**config.mk**
```make
export PLATFORM = ihp-sg13g2
export DESIGN_NAME = alsu_input_conditioner
export DESIGN_NICKNAME = d
export VERILOG_FILES = /design/src/rtl/alsu_input_conditioner.sv
export SDC_FILE = /design/constraint.sdc
export NUM_CORES = 1
export LEC_CHECK = 0
export BUFFER_PORTS_ARGS = -buffer_cell sg13g2_buf_2
export CORE_MARGIN = 18
export CORE_UTILIZATION = 40
export CTS_BUF_LIST = sg13g2_buf_8
export CTS_CLUSTER_SIZE = 5
export DETAILED_ROUTE_END_ITERATION = 6
export PLACE_DENSITY = 0.6
export SETUP_SLACK_MARGIN = 0.3
export SLEW_MARGIN = 20
export SYNTH_ARGS = -nofsm -noshare
export SYNTH_HDL_FRONTEND = slang
export SYNTH_SLANG_ARGS = --single-unit
```
**constraint.sdc**
```tcl
create_clock -name clk -period 1.4 [get_ports clk]
set_input_delay 0.07 -clock clk [delete_from_list [all_inputs] [get_ports clk]]
set_output_delay 0.07 -clock clk [all_outputs]
set_load 0.01 [all_outputs]
```
**src/rtl/alsu_input_conditioner.sv**
```systemverilog
// Synchronises and debounces ALSU switch and load-button inputs.
// Drives a stable operand/control bundle, optionally latched on load.
module alsu_input_debounce #(
  parameter int W = 1,
  parameter int DEBOUNCE_CYCLES = 1000000,
  parameter int SYNC_STAGES = 2
) (
  input  logic         clk,
  input  logic         rst,
  input  logic [W-1:0] raw,
  output logic [W-1:0] db
);
  localparam int CW = (DEBOUNCE_CYCLES > 2) ? $clog2(DEBOUNCE_CYCLES) : 1;
  localparam logic [CW-1:0] LAST = CW'(DEBOUNCE_CYCLES - 1);

  logic [W-1:0]  chain [SYNC_STAGES];
  logic [W-1:0]  prev;
  logic [CW-1:0] cnt;
  logic [W-1:0]  s;

  assign s = chain[SYNC_STAGES-1];

  always_ff @(posedge clk) begin
    if (rst) begin
      for (int i = 0; i < SYNC_STAGES; i++) chain[i] <= '0;
      prev <= '0;
      cnt  <= '0;
      db   <= '0;
    end else begin
      chain[0] <= raw;
      for (int i = 1; i < SYNC_STAGES; i++) chain[i] <= chain[i-1];
      prev <= s;
      // still bouncing or already accepted: restart the hold count
      if (s == db) begin
        cnt <= '0;
      end else if (s != prev) begin
        cnt <= '0;
      end else if (cnt == LAST) begin
        db  <= s;
        cnt <= '0;
      end else begin
        cnt <= cnt + 1'b1;
      end
    end
  end
endmodule

module alsu_input_conditioner #(
  parameter int    DEBOUNCE_CYCLES = 1000000,
  parameter int    SYNC_STAGES = 2,
  parameter string LATCH_MODE = "ON"
) (
  input  logic        clk,
  input  logic        rst,
  input  logic [17:0] sw,
  input  logic        btn_load,
  output logic [2:0]  A,
  output logic [2:0]  B,
  output logic [2:0]  opcode,
  output logic        cin,
  output logic        serial_in,
  output logic        red_op_A,
  output logic        red_op_B,
  output logic        bypass_A,
  output logic        bypass_B,
  output logic        direction,
  output logic        load_pulse,
  output logic        pending
);
  localparam bit LATCH = (LATCH_MODE == "ON");

  logic [17:0] sw_db;
  logic        btn_db;
  logic        btn_db_d;
  logic [15:0] cur;
  logic        unused_sw;

  alsu_input_debounce #(
    .W(18),
    .DEBOUNCE_CYCLES(DEBOUNCE_CYCLES),
    .SYNC_STAGES(SYNC_STAGES)
  ) u_sw_db (
    .clk(clk),
    .rst(rst),
    .raw(sw),
    .db(sw_db)
  );

  alsu_input_debounce #(
    .W(1),
    .DEBOUNCE_CYCLES(DEBOUNCE_CYCLES),
    .SYNC_STAGES(SYNC_STAGES)
  ) u_btn_db (
    .clk(clk),
    .rst(rst),
    .raw(btn_load),
    .db(btn_db)
  );

  assign unused_sw = ^sw_db[17:16];

  always_ff @(posedge clk) begin
    if (rst) begin
      btn_db_d   <= 1'b0;
      load_pulse <= 1'b0;
      cur        <= '0;
      pending    <= 1'b0;
    end else begin
      btn_db_d   <= btn_db;
      load_pulse <= btn_db & ~btn_db_d;
      if (!LATCH || load_pulse) cur <= sw_db[15:0];
      pending    <= (sw_db[15:0] != cur);
    end
  end

  assign A         = cur[2:0];
  assign B         = cur[5:3];
  assign opcode    = cur[8:6];
  assign cin       = cur[9];
  assign serial_in = cur[10];
  assign red_op_A  = cur[11];
  assign red_op_B  = cur[12];
  assign bypass_A  = cur[13];
  assign bypass_B  = cur[14];
  assign direction = cur[15];
endmodule
```
# Word-level counts from Yosys, hierarchy flattened
# Memory sizes are Yosys's and may differ from the RTL's.
# Cells that the tools add are included.
[word_totals]
regBits = 97
latchBits = 0
ramBits = 38
rom_bits = 0
inputBits = 21
out_inout_bits = 18
elab_cells = 42
mem_count = 2
[op_classes]
addsub = 2
n_mul = 0
div_mod_pow = 0
n_lt_le_gt_ge = 0
eq_ne = 7
n_shift = 0
mux = 7
bitwise = 10
n_reduce_logical = 4
[memory_table]
columns = ["name", "words", "word_bits", "read_ports", "rd_clocked_by_memory_dff", "wr", "line", "source"]
rows = [
  ["u_sw_db.chain", 2, 18, 2, 0, 2, "16", "logic [W-1:0] chain [SYNC_STAGES];"],
  ["u_btn_db.chain", 2, 1, 2, 0, 2, "16", ""],
]
[op_table]
columns = ["cell", "n"]
rows = [
  ["20-bit by 1-bit adder with 20-bit output, second input constant", 2],
  ["20-bit equality test, second input constant", 2],
  ["18-bit 2-to-1 mux", 2],
  ["18-bit equality test", 1],
  ["18-bit != test", 1],
  ["16-bit != test", 1],
  ["4-bit OR reduction", 2],
  ["3-bit AND reduction", 2],
  ["1-bit 2-to-1 mux", 5],
  ["1-bit inverter", 5],
  ["1-bit bitwise OR", 4],
  ["1-bit bitwise AND", 1],
  ["1-bit equality test", 1],
  ["1-bit != test", 1],
]

# Logic depth before layout (Yosys ltp)
# Gate-level depths: netlist of the first run.
[logic_depth]
depth_word = 3
mapped_depth = 9
depth_no_buf = 6

# Hierarchy
# A second synthesis of the first run with hierarchy kept.
[unflattened]
hier_cells = 530
area_unflattened_um2 = 10813.8
[by_module_without_submodules]
columns = ["module", "n_inst", "cells_each", "area_per_inst_um2", "seq_area_each_um2"]
rows = [
  ["alsu_input_debounce at u_sw_db", 1, 321, 7021.7, 4507.0],
  ["alsu_input_debounce at u_btn_db", 1, 112, 2097.4, 1175.7],
  ["alsu_input_conditioner", 1, 97, 1694.6, 930.8],
]

# Worst setup path before layout of the first run
# No wires, ideal clock.
[synth_timing]
kind = "register to register"
startpoint = "register u_sw_db.cnt[0]"
endpoint = "register u_sw_db.db[10]"
arrival_time_ns = 1.209
path_slack_ns = 0.069
stages_incl_launch_ff = 9
synth_period_minus_slack_ns = 1.331
path_cell_list = "dfrbpq_1 -> and4_1 -> buf_2 -> and2_2 -> and4_1 -> and4_1 -> buf_8 -> buf_8 -> mux2_1"
[synth_via]
elab_chain_len = 2
[synth_lines]
columns = ["element", "line", "source"]
rows = [
  ["from (decl)", "18", "logic [CW-1:0] cnt;"],
  ["from (signal assigned)", "42", "cnt <= cnt + 1'b1;"],
  ["20-bit equality test", "38", "end else if (cnt == LAST) begin"],
  ["3-bit AND reduction (no source line)", "--", ""],
  ["to (signal assigned)", "39", "db <= s;"],
  ["to (decl)", "11", "output logic [W-1:0] db"],
]
# No other way between the ends.
# A chain may end at the register's enable or synchronous reset.

==> metrics.cfg, run 1 <==
[synth]
synth_top_area_share_pct = 61.1
ys_seq_elements = 135
ys_warn_count = 1
synth_top_area_cell = dfrbpq_1
syn-instance-count = 535
syn_avg_cell_area_sq_um = 20.2
ys_top_cells_by_area = dfrbpq_1, xnor2_1, nor2b_1, nor2_1, mux2_1
seq_area_frac_synth_pct = 61.1
syn_area_sq_um = 10800
synth_cell_types = 25

[cts]
cts.sinks = 135
insertion_delay_ns = 0.30
path_clk_slew_ns = 0.02
cts_made_buffers = 49
clock_path_buffers = 3
cts_tree = done
htree_levels = 5
cts_root_buffer = buf_8

[route]
vias_per_cell = 4.85
route.detailed.drc = 0
finalWirelength_um = 16500
drt-initial-drc-count = 156
dr.pass1.iters = 4
wire_per_inst_um = 19.7
num_vias = 4044
postRouteAntennaNets = 0

[global_route]
metal3_usage_pct = 9.68
grt_max_degree = 17
antenna_found_initial = 0
grt-busiest-layer = Metal2
gr-usage-all-layers_pct = 5.80
grt_use_metal2_pct = 13.9
grt_pass1_wl_um = 26500
gr-usage-metal4_pct = 0
grt_pass1_vias = 4373
overflow = 0

[finish]
fin_util_pct = 54.1
nets = 850
final_cell_mix = tiehi, dfrbpq_1, nor2b_1
seq_area_sq_um = 6650
drive_gt1_share_pct = 21.0
n_fill_cell = 1422
final_common_cell = tiehi
antenna_cells = 0
synthToLayoutAreaGrowth_pct = 33.2
multiInputGateArea_sq_um = 4050

[setup_path]
cpMaxStageDelayCell = and4_2
crit_path_start_kind = register
critPathTopFamily = simple AND/OR/NAND/NOR gates
cpPeakStageDelay_ns = 0.25
required_ns = 1.58
crit_fanout = 8
path_cells = xnor2_1, nand4_1, nor4_2, and4_2, buf_8, mux2_1
path_class = reg -> reg
cp-end-kind = register
cp.arrival_ns = 1.47
cp_num_buf_inv = 1

[status]
outcome = finished, violations left
violations = max-fanout violations

[job]
max-cap-violations = 0

[hold_path]
holdCritPathClass = reg -> reg

[floorplanning]
fp.coreArea_sq_um = 26700
die_area_sq_um = 40200
fp.dieW_um = 201
io_pins = 39
start_util_pct = 40.6
tap_cells = 0
num_rows = 43
die_h_um = 201

[timing]
worst_slew_pin_slew_ns = 0.189
setup_tns_ns = 0
whs_ns = 0.228
maxSlewViolCount = 0
relSlewSlack_pct = 92.4
setup_violations = 0
drv_fanout = 1
finalWorstSetupSlack_ns = 0.113
clock_skew_ns = 0.00578
period_minus_slack_ns = 1.29
hold_violations = 0
fin_crit_sh_pct = 91.9
rsz0062_at_grt = yes
fmax_ghz = 0.777

[placement]
dp_slack_ns = 0.0198
place.gp.congestion = 0.513
dpl.hpwl_um = 11900
io_buffers = 38

[power_and_ir_drop]
ir_drop_mv = 12.0
p_leak_nw = 861
p_per_area_nw_per_um2 = 648

## state kept, by name (all words and copies together) (netlist names)
name,cells
pending,1
u_sw_db.db,18
u_sw_db.prev,18
u_btn_db.db,1
u_btn_db.prev,1
cur,16
u_sw_db.chain,36
u_btn_db.cnt,20
u_sw_db.cnt,20
load_pulse,1
u_btn_db.chain,2
btn_db_d,1
## path summary, 6_finish.rpt
path | cells past startpoint | slack [ns] | to | from
setup / recovery | 6 | 0.11 | u_sw_db.db[5] | u_sw_db.chain[0][31]
hold reg to reg | 1 | 0.23 | load_pulse | btn_db_d
hold / removal | 1 | 0.23 | load_pulse | btn_db_d
setup reg to reg | 6 | 0.11 | u_sw_db.db[5] | u_sw_db.chain[0][31]
## through the flow
step / cell area, sq um / total power, W / cells
2_1_floorplan: 11800 / 0.00548 / 669
3_3_place_gp: 12300 / 0.00553 / 731
3_5_place_dp: 12300 / 0.00554 / 731
4_1_cts: 14300 / 0.00941 / 827
5_1_grt: 14400 / 0.00965 / 834
6_report: 14400 / 0.00934 / 834
## synth_stat cells
| cell type | number |
|---|---|
| xnor2_1 | 69 |
| dfrbpq_1 | 135 |
| buf_1 | 19 |
| and2_2 | 1 |
| a21oi_1 | 17 |
| o21ai_1 | 2 |
| nor2_1 | 53 |
| xor2_1 | 21 |
| buf_8 | 4 |
| nand2b_1 | 17 |
| or4_1 | 2 |
| and2_1 | 5 |
| nand2_1 | 31 |
| and4_1 | 5 |
| inv_1 | 13 |
| buf_2 | 4 |
| nor3_2 | 2 |
| nand3_1 | 7 |
| nor4_1 | 9 |
| nor3_1 | 4 |
| nor2b_1 | 75 |
| nand4_1 | 19 |
| tiehi | 1 |
| or2_1 | 1 |
| mux2_1 | 19 |
## layout make-up
cell class | count | area share [%]
flip-flops and latches | 135 | 46.1
clock buffers | 49 | 8.01
multi-input cells | 359 | 28.1
repair buffers | 136 | 10.3
inverters | 13 | 0.503
tie cells | 135 | 6.79
clock inverters | 7 | 0.264
## where the power goes
group | internal [W] | switching, W
logic | 0.000119 | 0.000112
clock network | 0.00257 | 0.00122
registers | 0.00530 | 0.0000209
total | 0.00799 | 0.00136
## per-layer routing
metal	routed length [um]	share of wire [%]
Metal5	0	0
Metal4	184	1.1
Metal3	7390	45
Metal2	8890	54
## kinds of logic (layout without fill, tap and decap cells)
family / after synthesis / count (layout) / synth area share, %
flip-flops: 135 / 135 / 61.1
other: 1 / 135 / 0.0670
AO/OA/AOI/OAI: 19 / 19 / 1.59
buffers and inverters: 40 / 205 / 3.13
AND/OR/NAND/NOR: 231 / 231 / 18.9
XOR/XNOR: 90 / 90 / 12.1
multiplexers: 19 / 19 / 3.18
## what timing repair did
action	4_1_cts	5_1_grt
setup buffers	20	7
pin swaps	37	27
gates resized for setup	57	29
endpoints found under the setup margin	55	65
endpoints found under the hold margin	20	0
hold buffers	20	0
No activity file was read; power rests on OpenSTA's default activity.
==> run 2: changes to the inputs <==
Settings changed: ABC_AREA from default to 1.
==> run 2 against run 1 <==
  * The run ends with max-fanout violations, negative setup slack unresolved
  * Synthesized cell count increased by 14%
  * Die area decreased by 1.0%
  * Sequential share of layout area decreased by 2.2 points
  * Routed wire length increased by 11%
  * Combinational power increased by 10%
  * Hold slack improved by 0.0062 ns
  * Clock skew increased by 0.00064 ns
  * Global-route usage increased by 0.50 points
  * Maximum frequency decreased by 14%
  * Power increased by 0.63%
  * Critical endpoint is now u_btn_db.cnt[16]
==> metrics.cfg, run 2 <==
[synth]
syn_area_sq_um = 10700  ; was 10,800 sq um
seq_area_frac_synth_pct = 61.8  ; was 61.1%
synth_commonest_cells = dfrbpq_1, nor2_1, inv_1  ; was dfrbpq_1, nor2b_1, xnor2_1
ys_warn_count = 1  ; unchanged
syn-instance-count = 611  ; was 535
yosysMostFrequentCell = dfrbpq_1  ; unchanged
syn_avg_cell_area_sq_um = 17.5  ; was 20.2 sq um
synth_top_area_cell = dfrbpq_1  ; unchanged
synth_top_area_share_pct = 61.8  ; was 61.1%
synth_cell_types = 25  ; unchanged
synth_ff_type = dfrbpq_1  ; unchanged
ys_seq_elements = 135  ; unchanged
ys_top_cells_by_area = dfrbpq_1, nor2_1, nor3_1, nor2b_1, inv_1  ; was dfrbpq_1, xnor2_1, nor2b_1, nor2_1, mux2_1

[finish]
final_cell_mix = tiehi, dfrbpq_1, buf_1  ; was tiehi, dfrbpq_1, nor2b_1
seq_area_sq_um = 6650  ; unchanged
drive_gt1_share_pct = 24.9  ; was 21.0%
n_fill_cell = 1435  ; was 1,422
nets = 983  ; was 850
antenna_cells = 0  ; unchanged
final_cell_count_no_fill = 968  ; was 834
stdcell_area_sq_um = 15100  ; was 14,400 sq um
final_common_cell = tiehi  ; unchanged
largest_register_ffs = 36  ; unchanged
reg.largest.list = u_sw_db.chain: 36 flops, u_btn_db.cnt: 20 flops, u_sw_db.cnt: 20 flops  ; unchanged
multiInputGateArea_sq_um = 3930  ; was 4050 sq um
top_register = u_sw_db.chain  ; unchanged
synthToLayoutAreaGrowth_pct = 41.5  ; was 33.2%

[floorplanning]
fp.coreArea_sq_um = 26500  ; was 26,700 sq um
die_h_um = 200  ; was 201 um
start_util_pct = 40.3  ; was 40.6%
fp.dieW_um = 200  ; was 201 um
die_area_sq_um = 39800  ; was 40,200 sq um
num_rows = 43  ; unchanged
io_pins = 39  ; unchanged
tap_cells = 0  ; unchanged

[route]
postRouteAntennaNets = 0  ; unchanged
route.detailed.drc = 0  ; unchanged
finalWirelength_um = 18300  ; was 16,500 um
wire_per_inst_um = 18.9  ; was 19.7 um
num_vias = 4714  ; was 4,044
dr.pass1.iters = 4  ; unchanged
drt-initial-drc-count = 156  ; unchanged
vias_per_cell = 4.87  ; was 4.85

[timing]
setup_tns_ns = -0.610  ; was 0 ns
worst_slew_pin_slew_ns = 0.180  ; was 0.189 ns
fmax_ghz = 0.671  ; was 0.777 GHz
finalWorstSetupSlack_ns = -0.0905  ; was 0.113 ns
setup_violations = 27  ; was 0
period_minus_slack_ns = 1.49  ; was 1.29 ns
clock_skew_ns = 0.00641  ; was 0.00578 ns
maxSlewViolCount = 0  ; unchanged
fin_crit_sh_pct = 106  ; was 91.9%
hold_violations = 0  ; unchanged
rsz0062_at_grt = yes  ; unchanged
relSlewSlack_pct = 92.8  ; was 92.4%
drv_fanout = 1  ; unchanged

[setup_path]
cp-end-kind = register  ; unchanged
regToRegSetupSlack_ns = -0.09  ; was 0.11 ns
critPathLaunch = u_btn_db.cnt[1]  ; was u_sw_db.chain[0][31]
reg2reg_depth = 15  ; was 6
timing.rr.end = u_btn_db.cnt[16]  ; was u_sw_db.db[5]
endpoint = u_btn_db.cnt[16]  ; was u_sw_db.db[5]
crit_path_start_kind = register  ; unchanged
reg2reg_from = u_btn_db.cnt[1]  ; was u_sw_db.chain[0][31]
path_class = reg -> reg  ; unchanged
required_ns = 1.59  ; was 1.58 ns
crit_fanout = 4  ; was 8
cp.arrival_ns = 1.68  ; was 1.47 ns

[cts]
cts_tree = done  ; unchanged
clock_path_buffers = 3  ; unchanged
path_clk_slew_ns = 0.03  ; was 0.02 ns
cts_root_buffer = buf_8  ; unchanged
cts.sinks = 135  ; unchanged
insertion_delay_ns = 0.30  ; about the same
cts_made_buffers = 49  ; unchanged
htree_levels = 5  ; unchanged

[status]
violations = max-fanout violations, negative setup slack  ; was max-fanout violations
outcome = finished, violations left  ; unchanged

[hold_path]
holdCritPathClass = reg -> reg  ; unchanged

[placement]
place_area_sq_um = 12800  ; was 12,300 sq um
place.gp.congestion = 0.469  ; was 0.513
dpl.hpwl_um = 13000  ; was 11,900 um
dp_slack_ns = -0.0975  ; was 0.0198 ns
dp.cells = 852  ; was 731
io_buffers = 38  ; unchanged

[power_and_ir_drop]
p_switching_w = 0.00141  ; was 0.00136 W
power_frac_seq_pct = 56.6  ; was 56.9%
p_per_area_nw_per_um2 = 621  ; was 648 nW/um^2
netSwitchingFraction_pct = 14.9  ; was 14.5%
total_power_w = 0.00940  ; was 0.00934 W
p_int_w = 0.00800  ; was 0.00799 W
p_leak_nw = 803  ; was 861 nW
ir_drop_mv = 8.79  ; was 12.0 mV
power.share.combinational_pct = 2.7  ; was 2.5%
clockPowerShare_pct = 40.7  ; was 40.6%

[global_route]
grt_max_degree = 17  ; unchanged
antenna_found_initial = 0  ; unchanged
grt_pass1_wl_um = 29200  ; was 26,500 um
overflow = 0  ; unchanged
gr-usage-all-layers_pct = 6.30  ; was 5.80%
grt_pass1_vias = 5021  ; was 4,373

[job]
max-cap-violations = 0  ; unchanged

[run 2: critical path, cell delays in order (launching register included)]
cell and delay (ns):
dfrbpq_2 0.19, nand2_2 0.06, nor2b_2 0.06, nand2_2 0.06
nor2b_2 0.05, nand3_1 0.12, nor2b_2 0.09, nand2_2 0.07
nor2_2 0.06, nand3_1 0.11, nor3_2 0.14, nand3_1 0.10
buf_4 0.10, nor2b_2 0.06, buf_1 0.08, nor3_2 0.03
[run 2: per-stage QoR]
stage / util [%] / hold slack, ns
after global routing: 57.0 / 0.247
after detailed placement: 48.3 / 0.225
after global placement: 48.3 / 0.224
final: 57.0 / 0.234
after floorplan: - / 0.160
after CTS: 56.2 / 0.236
[run 2: power groups by stage]
stage               clock network [W]  logic (W)  registers (W)
floorplan                           0   0.000139        0.00535
global placement                    0   0.000198        0.00536
detailed placement                  0   0.000200        0.00536
CTS                           0.00389   0.000243        0.00532
global route                  0.00408   0.000284        0.00532
finish                        0.00383   0.000254        0.00532
[run 2: logic make-up after synthesis]
group | share of synthesized area, %
other cells | 0.0679
buf+inv | 5.09
compound gates | 4.98
xor+xnor | 3.94
simple gates | 24.1
flops | 61.8
[run 2: final cells by class]
class                      count  area share, %
clock buffer                  49           7.64
tie                          135           6.48
inverter                      76           3.06
sequential                   135           44.0
clock inverter                 8          0.288
timing repair buffer         184           12.6
multi-input combinational    381           26.0
[run 2: repair_timing]
action | in CTS | in global routing
hold endpoints to repair | 22 | 0
gates resized for setup | 58 | 35
cloned | 0 | 0
setup buffers | 29 | 9
pin swaps | 18 | 21
hold buffers | 21 | 0
setup endpoints to repair | 58 | 74
[run 2: layer usage]
| layer | global-route usage [%] | vias to the layer above | wire, um |
|---|---|---|---|
| Metal5 | 0 | - | 8 |
| Metal4 | 0 | 4 | 174 |
| Metal3 | 10.4 | 48 | 8030 |
| Metal2 | 15.3 | 2002 | 10100 |
| Metal1 | - | 2660 | - |
[run 2: worst min path at each step]
| stage | from | to | cells after the start | slack [ns] |
|---|---|---|---|---|
| 5_1_grt | btn_db_d | load_pulse | 1 | 0.25 |
| 2_1_floorplan | btn_load | u_btn_db.chain[0][0] | 1 | 0.16 |
| 6_report | btn_db_d | load_pulse | 1 | 0.23 |
| 3_5_place_dp | sw[12] | u_sw_db.chain[0][12] | 2 | 0.22 |
| 4_1_cts | btn_db_d | load_pulse | 1 | 0.24 |
| 3_3_place_gp | sw[8] | u_sw_db.chain[0][8] | 2 | 0.22 |
==> run 3: changes to the inputs <==
Settings changed: CORE_ASPECT_RATIO from default to 1.25.
==> run 3 against run 2 <==
  * The run still ends with max-fanout violations, negative setup slack unresolved
  * Combinational power barely moved
  * Die area rose by 0.19%
  * Sequential cell count did not move
  * Final cell count increased by 3.4%
==> metrics.cfg, run 3 (synthesis gave the netlist of run 2 again) <==
[timing]
hold_violations = 0  ; unchanged
relSlewSlack_pct = 90.9  ; was 92.8%
worst_slew_pin_slew_ns = 0.228  ; was 0.180 ns
fmax_ghz = 0.611  ; was 0.671 GHz
period_minus_slack_ns = 1.64  ; was 1.49 ns
rsz0062_at_grt = yes  ; unchanged
setup_violations = 14  ; was 27
fin_crit_sh_pct = 117  ; was 106%
drv_fanout = 1  ; unchanged
finalWorstSetupSlack_ns = -0.237  ; was -0.0905 ns
clock_skew_ns = 0.00705  ; was 0.00641 ns
maxSlewViolCount = 0  ; unchanged
whs_ns = 0.104  ; was 0.234 ns

[setup_path]
required_ns = 1.57  ; was 1.59 ns
crit_path_start_kind = register  ; unchanged
reg2reg_from = u_btn_db.cnt[1]  ; unchanged
crit_fanout = 2  ; was 4
path_cells = nand2_2, nor2b_2, nand2_2, buf_1, buf_1, buf_1, buf_1, buf_1, buf_1, buf_1, buf_1, buf_1, buf_1, buf_1, buf_1, buf_1, buf_1, buf_1, inv_2, nor2_1, nor3_1  ; was nand2_2, nor2b_2, nand2_2, nor2b_2, nand3_1, nor2b_2, nand2_2, nor2_2, nand3_1, nor3_2, nand3_1, buf_4, nor2b_2, buf_1, nor3_2
cp.arrival_ns = 1.81  ; was 1.68 ns
path_class = reg -> reg  ; unchanged
cpMaxStageDelayCell = dfrbpq_2  ; unchanged
critPathLaunch = u_btn_db.cnt[1]  ; unchanged
cp-end-kind = register  ; unchanged
crit_top_cell = buf_1  ; was nor2b_2
cpPeakStageDelay_ns = 0.18  ; was 0.19 ns

[route]
finalWirelength_um = 19000  ; was 18,300 um
route.detailed.drc = 0  ; unchanged
wire_per_inst_um = 19.0  ; was 18.9 um
metal4WireLength_um = 492  ; was 174 um
vias_per_cell = 4.87  ; about the same
drt-initial-drc-count = 207  ; was 156
wl_metal3_um = 7420  ; was 8030 um
num_vias = 4873  ; was 4,714
top_layer_used = Metal4  ; was Metal5
metal2_length_um = 11100  ; was 10,100 um
dr.pass1.iters = 4  ; unchanged
postRouteAntennaNets = 0  ; unchanged

[finish]
top_register = u_sw_db.chain  ; unchanged
synthToLayoutAreaGrowth_pct = 45.3  ; was 41.5%
final_common_cell = tiehi  ; unchanged
drive_gt1_share_pct = 26.8  ; was 24.9%
antenna_cells = 0  ; unchanged
stdcell_area_sq_um = 15500  ; was 15,100 sq um
multiInputGateArea_sq_um = 4060  ; was 3930 sq um
final_cell_mix = tiehi, buf_1, dfrbpq_1  ; was tiehi, dfrbpq_1, buf_1
seq_area_sq_um = 6650  ; unchanged
largest_register_ffs = 36  ; unchanged
n_fill_cell = 1408  ; was 1,435
reg.largest.list = u_sw_db.chain: 36 flops, u_btn_db.cnt: 20 flops, u_sw_db.cnt: 20 flops  ; unchanged
nets = 1013  ; was 983

[global_route]
antenna_found_initial = 0  ; unchanged
grt_pass1_wl_um = 30600  ; was 29,200 um
grt_max_degree = 17  ; unchanged
grt_pass1_vias = 5070  ; was 5,021
overflow = 0  ; unchanged
gr-usage-all-layers_pct = 6.58  ; was 6.30%

[power_and_ir_drop]
p_leak_nw = 779  ; was 803 nW
netSwitchingFraction_pct = 14.9  ; about the same
p_int_w = 0.00800  ; about the same
ir_drop_mv = 7.00  ; was 8.79 mV
p_switching_w = 0.00140  ; was 0.00141 W
p_per_area_nw_per_um2 = 605  ; was 621 nW/um^2
power_frac_seq_pct = 56.7  ; was 56.6%
clockPowerShare_pct = 40.6  ; was 40.7%
power.share.combinational_pct = 2.7  ; about the same
total_power_w = 0.00940  ; about the same

[floorplanning]
io_pins = 39  ; unchanged
fp.dieW_um = 182  ; was 200 um
start_util_pct = 40.4  ; was 40.3%
fp.coreArea_sq_um = 26500  ; about the same
die_h_um = 219  ; was 200 um
tap_cells = 0  ; unchanged
die_area_sq_um = 39900  ; was 39,800 sq um
num_rows = 48  ; was 43

[cts]
insertion_delay_ns = 0.30  ; about the same
cts.sinks = 135  ; unchanged
htree_levels = 5  ; unchanged
cts_root_buffer = buf_8  ; unchanged
cts_tree = done  ; unchanged
path_clk_slew_ns = 0.03  ; about the same
cts_made_buffers = 49  ; unchanged
clock_path_buffers = 3  ; unchanged

[placement]
io_buffers = 38  ; unchanged
place.gp.congestion = 0.465  ; was 0.469
dpl.hpwl_um = 13200  ; was 13,000 um
place_area_sq_um = 12900  ; was 12,800 sq um

[status]
violations = max-fanout violations, negative setup slack  ; unchanged
outcome = finished, violations left  ; unchanged

[hold_path]
hp-start = rst  ; was btn_db_d
holdCritPathClass = in -> reg  ; was reg -> reg

[job]
max-cap-violations = 0  ; unchanged

run 3: changes by cell type in the layout (fill, tap and decap cells not counted), sizes merged:
| cell | change |
|---|---|
| inv | +3 |
| buf | +30 |
run 3: cell type report:
type	count	share of cell area, %
Sequential cell	135	42.8
Clock inverter	11	0.385
Inverter	76	3.05
Multi-Input combinational cell	381	26.1
Timing Repair Buffer	214	13.9
Clock buffer	49	7.44
Tie cell	135	6.30
run 3: power groups by stage:
stage | combinational [W] | sequential (W) | clock, W
floorplan | 0.000139 | 0.00535 | 0
global placement | 0.000195 | 0.00536 | 0
detailed placement | 0.000197 | 0.00536 | 0
CTS | 0.000247 | 0.00532 | 0.00388
global route | 0.000284 | 0.00533 | 0.00407
finish | 0.000254 | 0.00532 | 0.00382
run 3: final timing paths:
path,cells past startpoint,to,slack (ns)
worst max-delay path,21,u_btn_db.cnt[4],-0.24
worst min-delay path,3,u_sw_db.chain[0][0],0.10
worst max register to register,21,u_btn_db.cnt[4],-0.24
worst min register to register,1,load_pulse,0.24
run 3: per-stage QoR:
stage               TNS (ns)  utilization [%]  instances  setup WS [ns]
floorplan             -0.209                -        745        -0.0754
global placement      -0.137             48.6        849        -0.0347
detailed placement    -0.920             48.6        849        -0.0874
CTS                   -0.275             57.6        980        -0.0643
global route           -5.01             58.7       1001         -0.355
finish                 -1.32             58.7       1001         -0.237
run 3: worst max-delay path, delay by kind of cell (launching register included):
family / cells / cell delay, ns
buf+inv: 16 / 1.01
flops: 1 / 0.18
simple gates: 5 / 0.30
run 3: per-layer routing:
| layer | vias up | track usage (%) |
|---|---|---|
| Metal4 | 0 | 0.113 |
| Metal1 | 2730 | - |
| Metal3 | 76 | 9.50 |
| Metal2 | 2067 | 17.7 |
| Metal5 | - | 0 |
run 3: repair_timing:
action	in CTS	in global routing
pin swaps	39	17
endpoints found under the setup margin	58	58
hold endpoints to repair	19	0
setup buffers	50	21
hold buffers	21	0
resized for setup	79	35
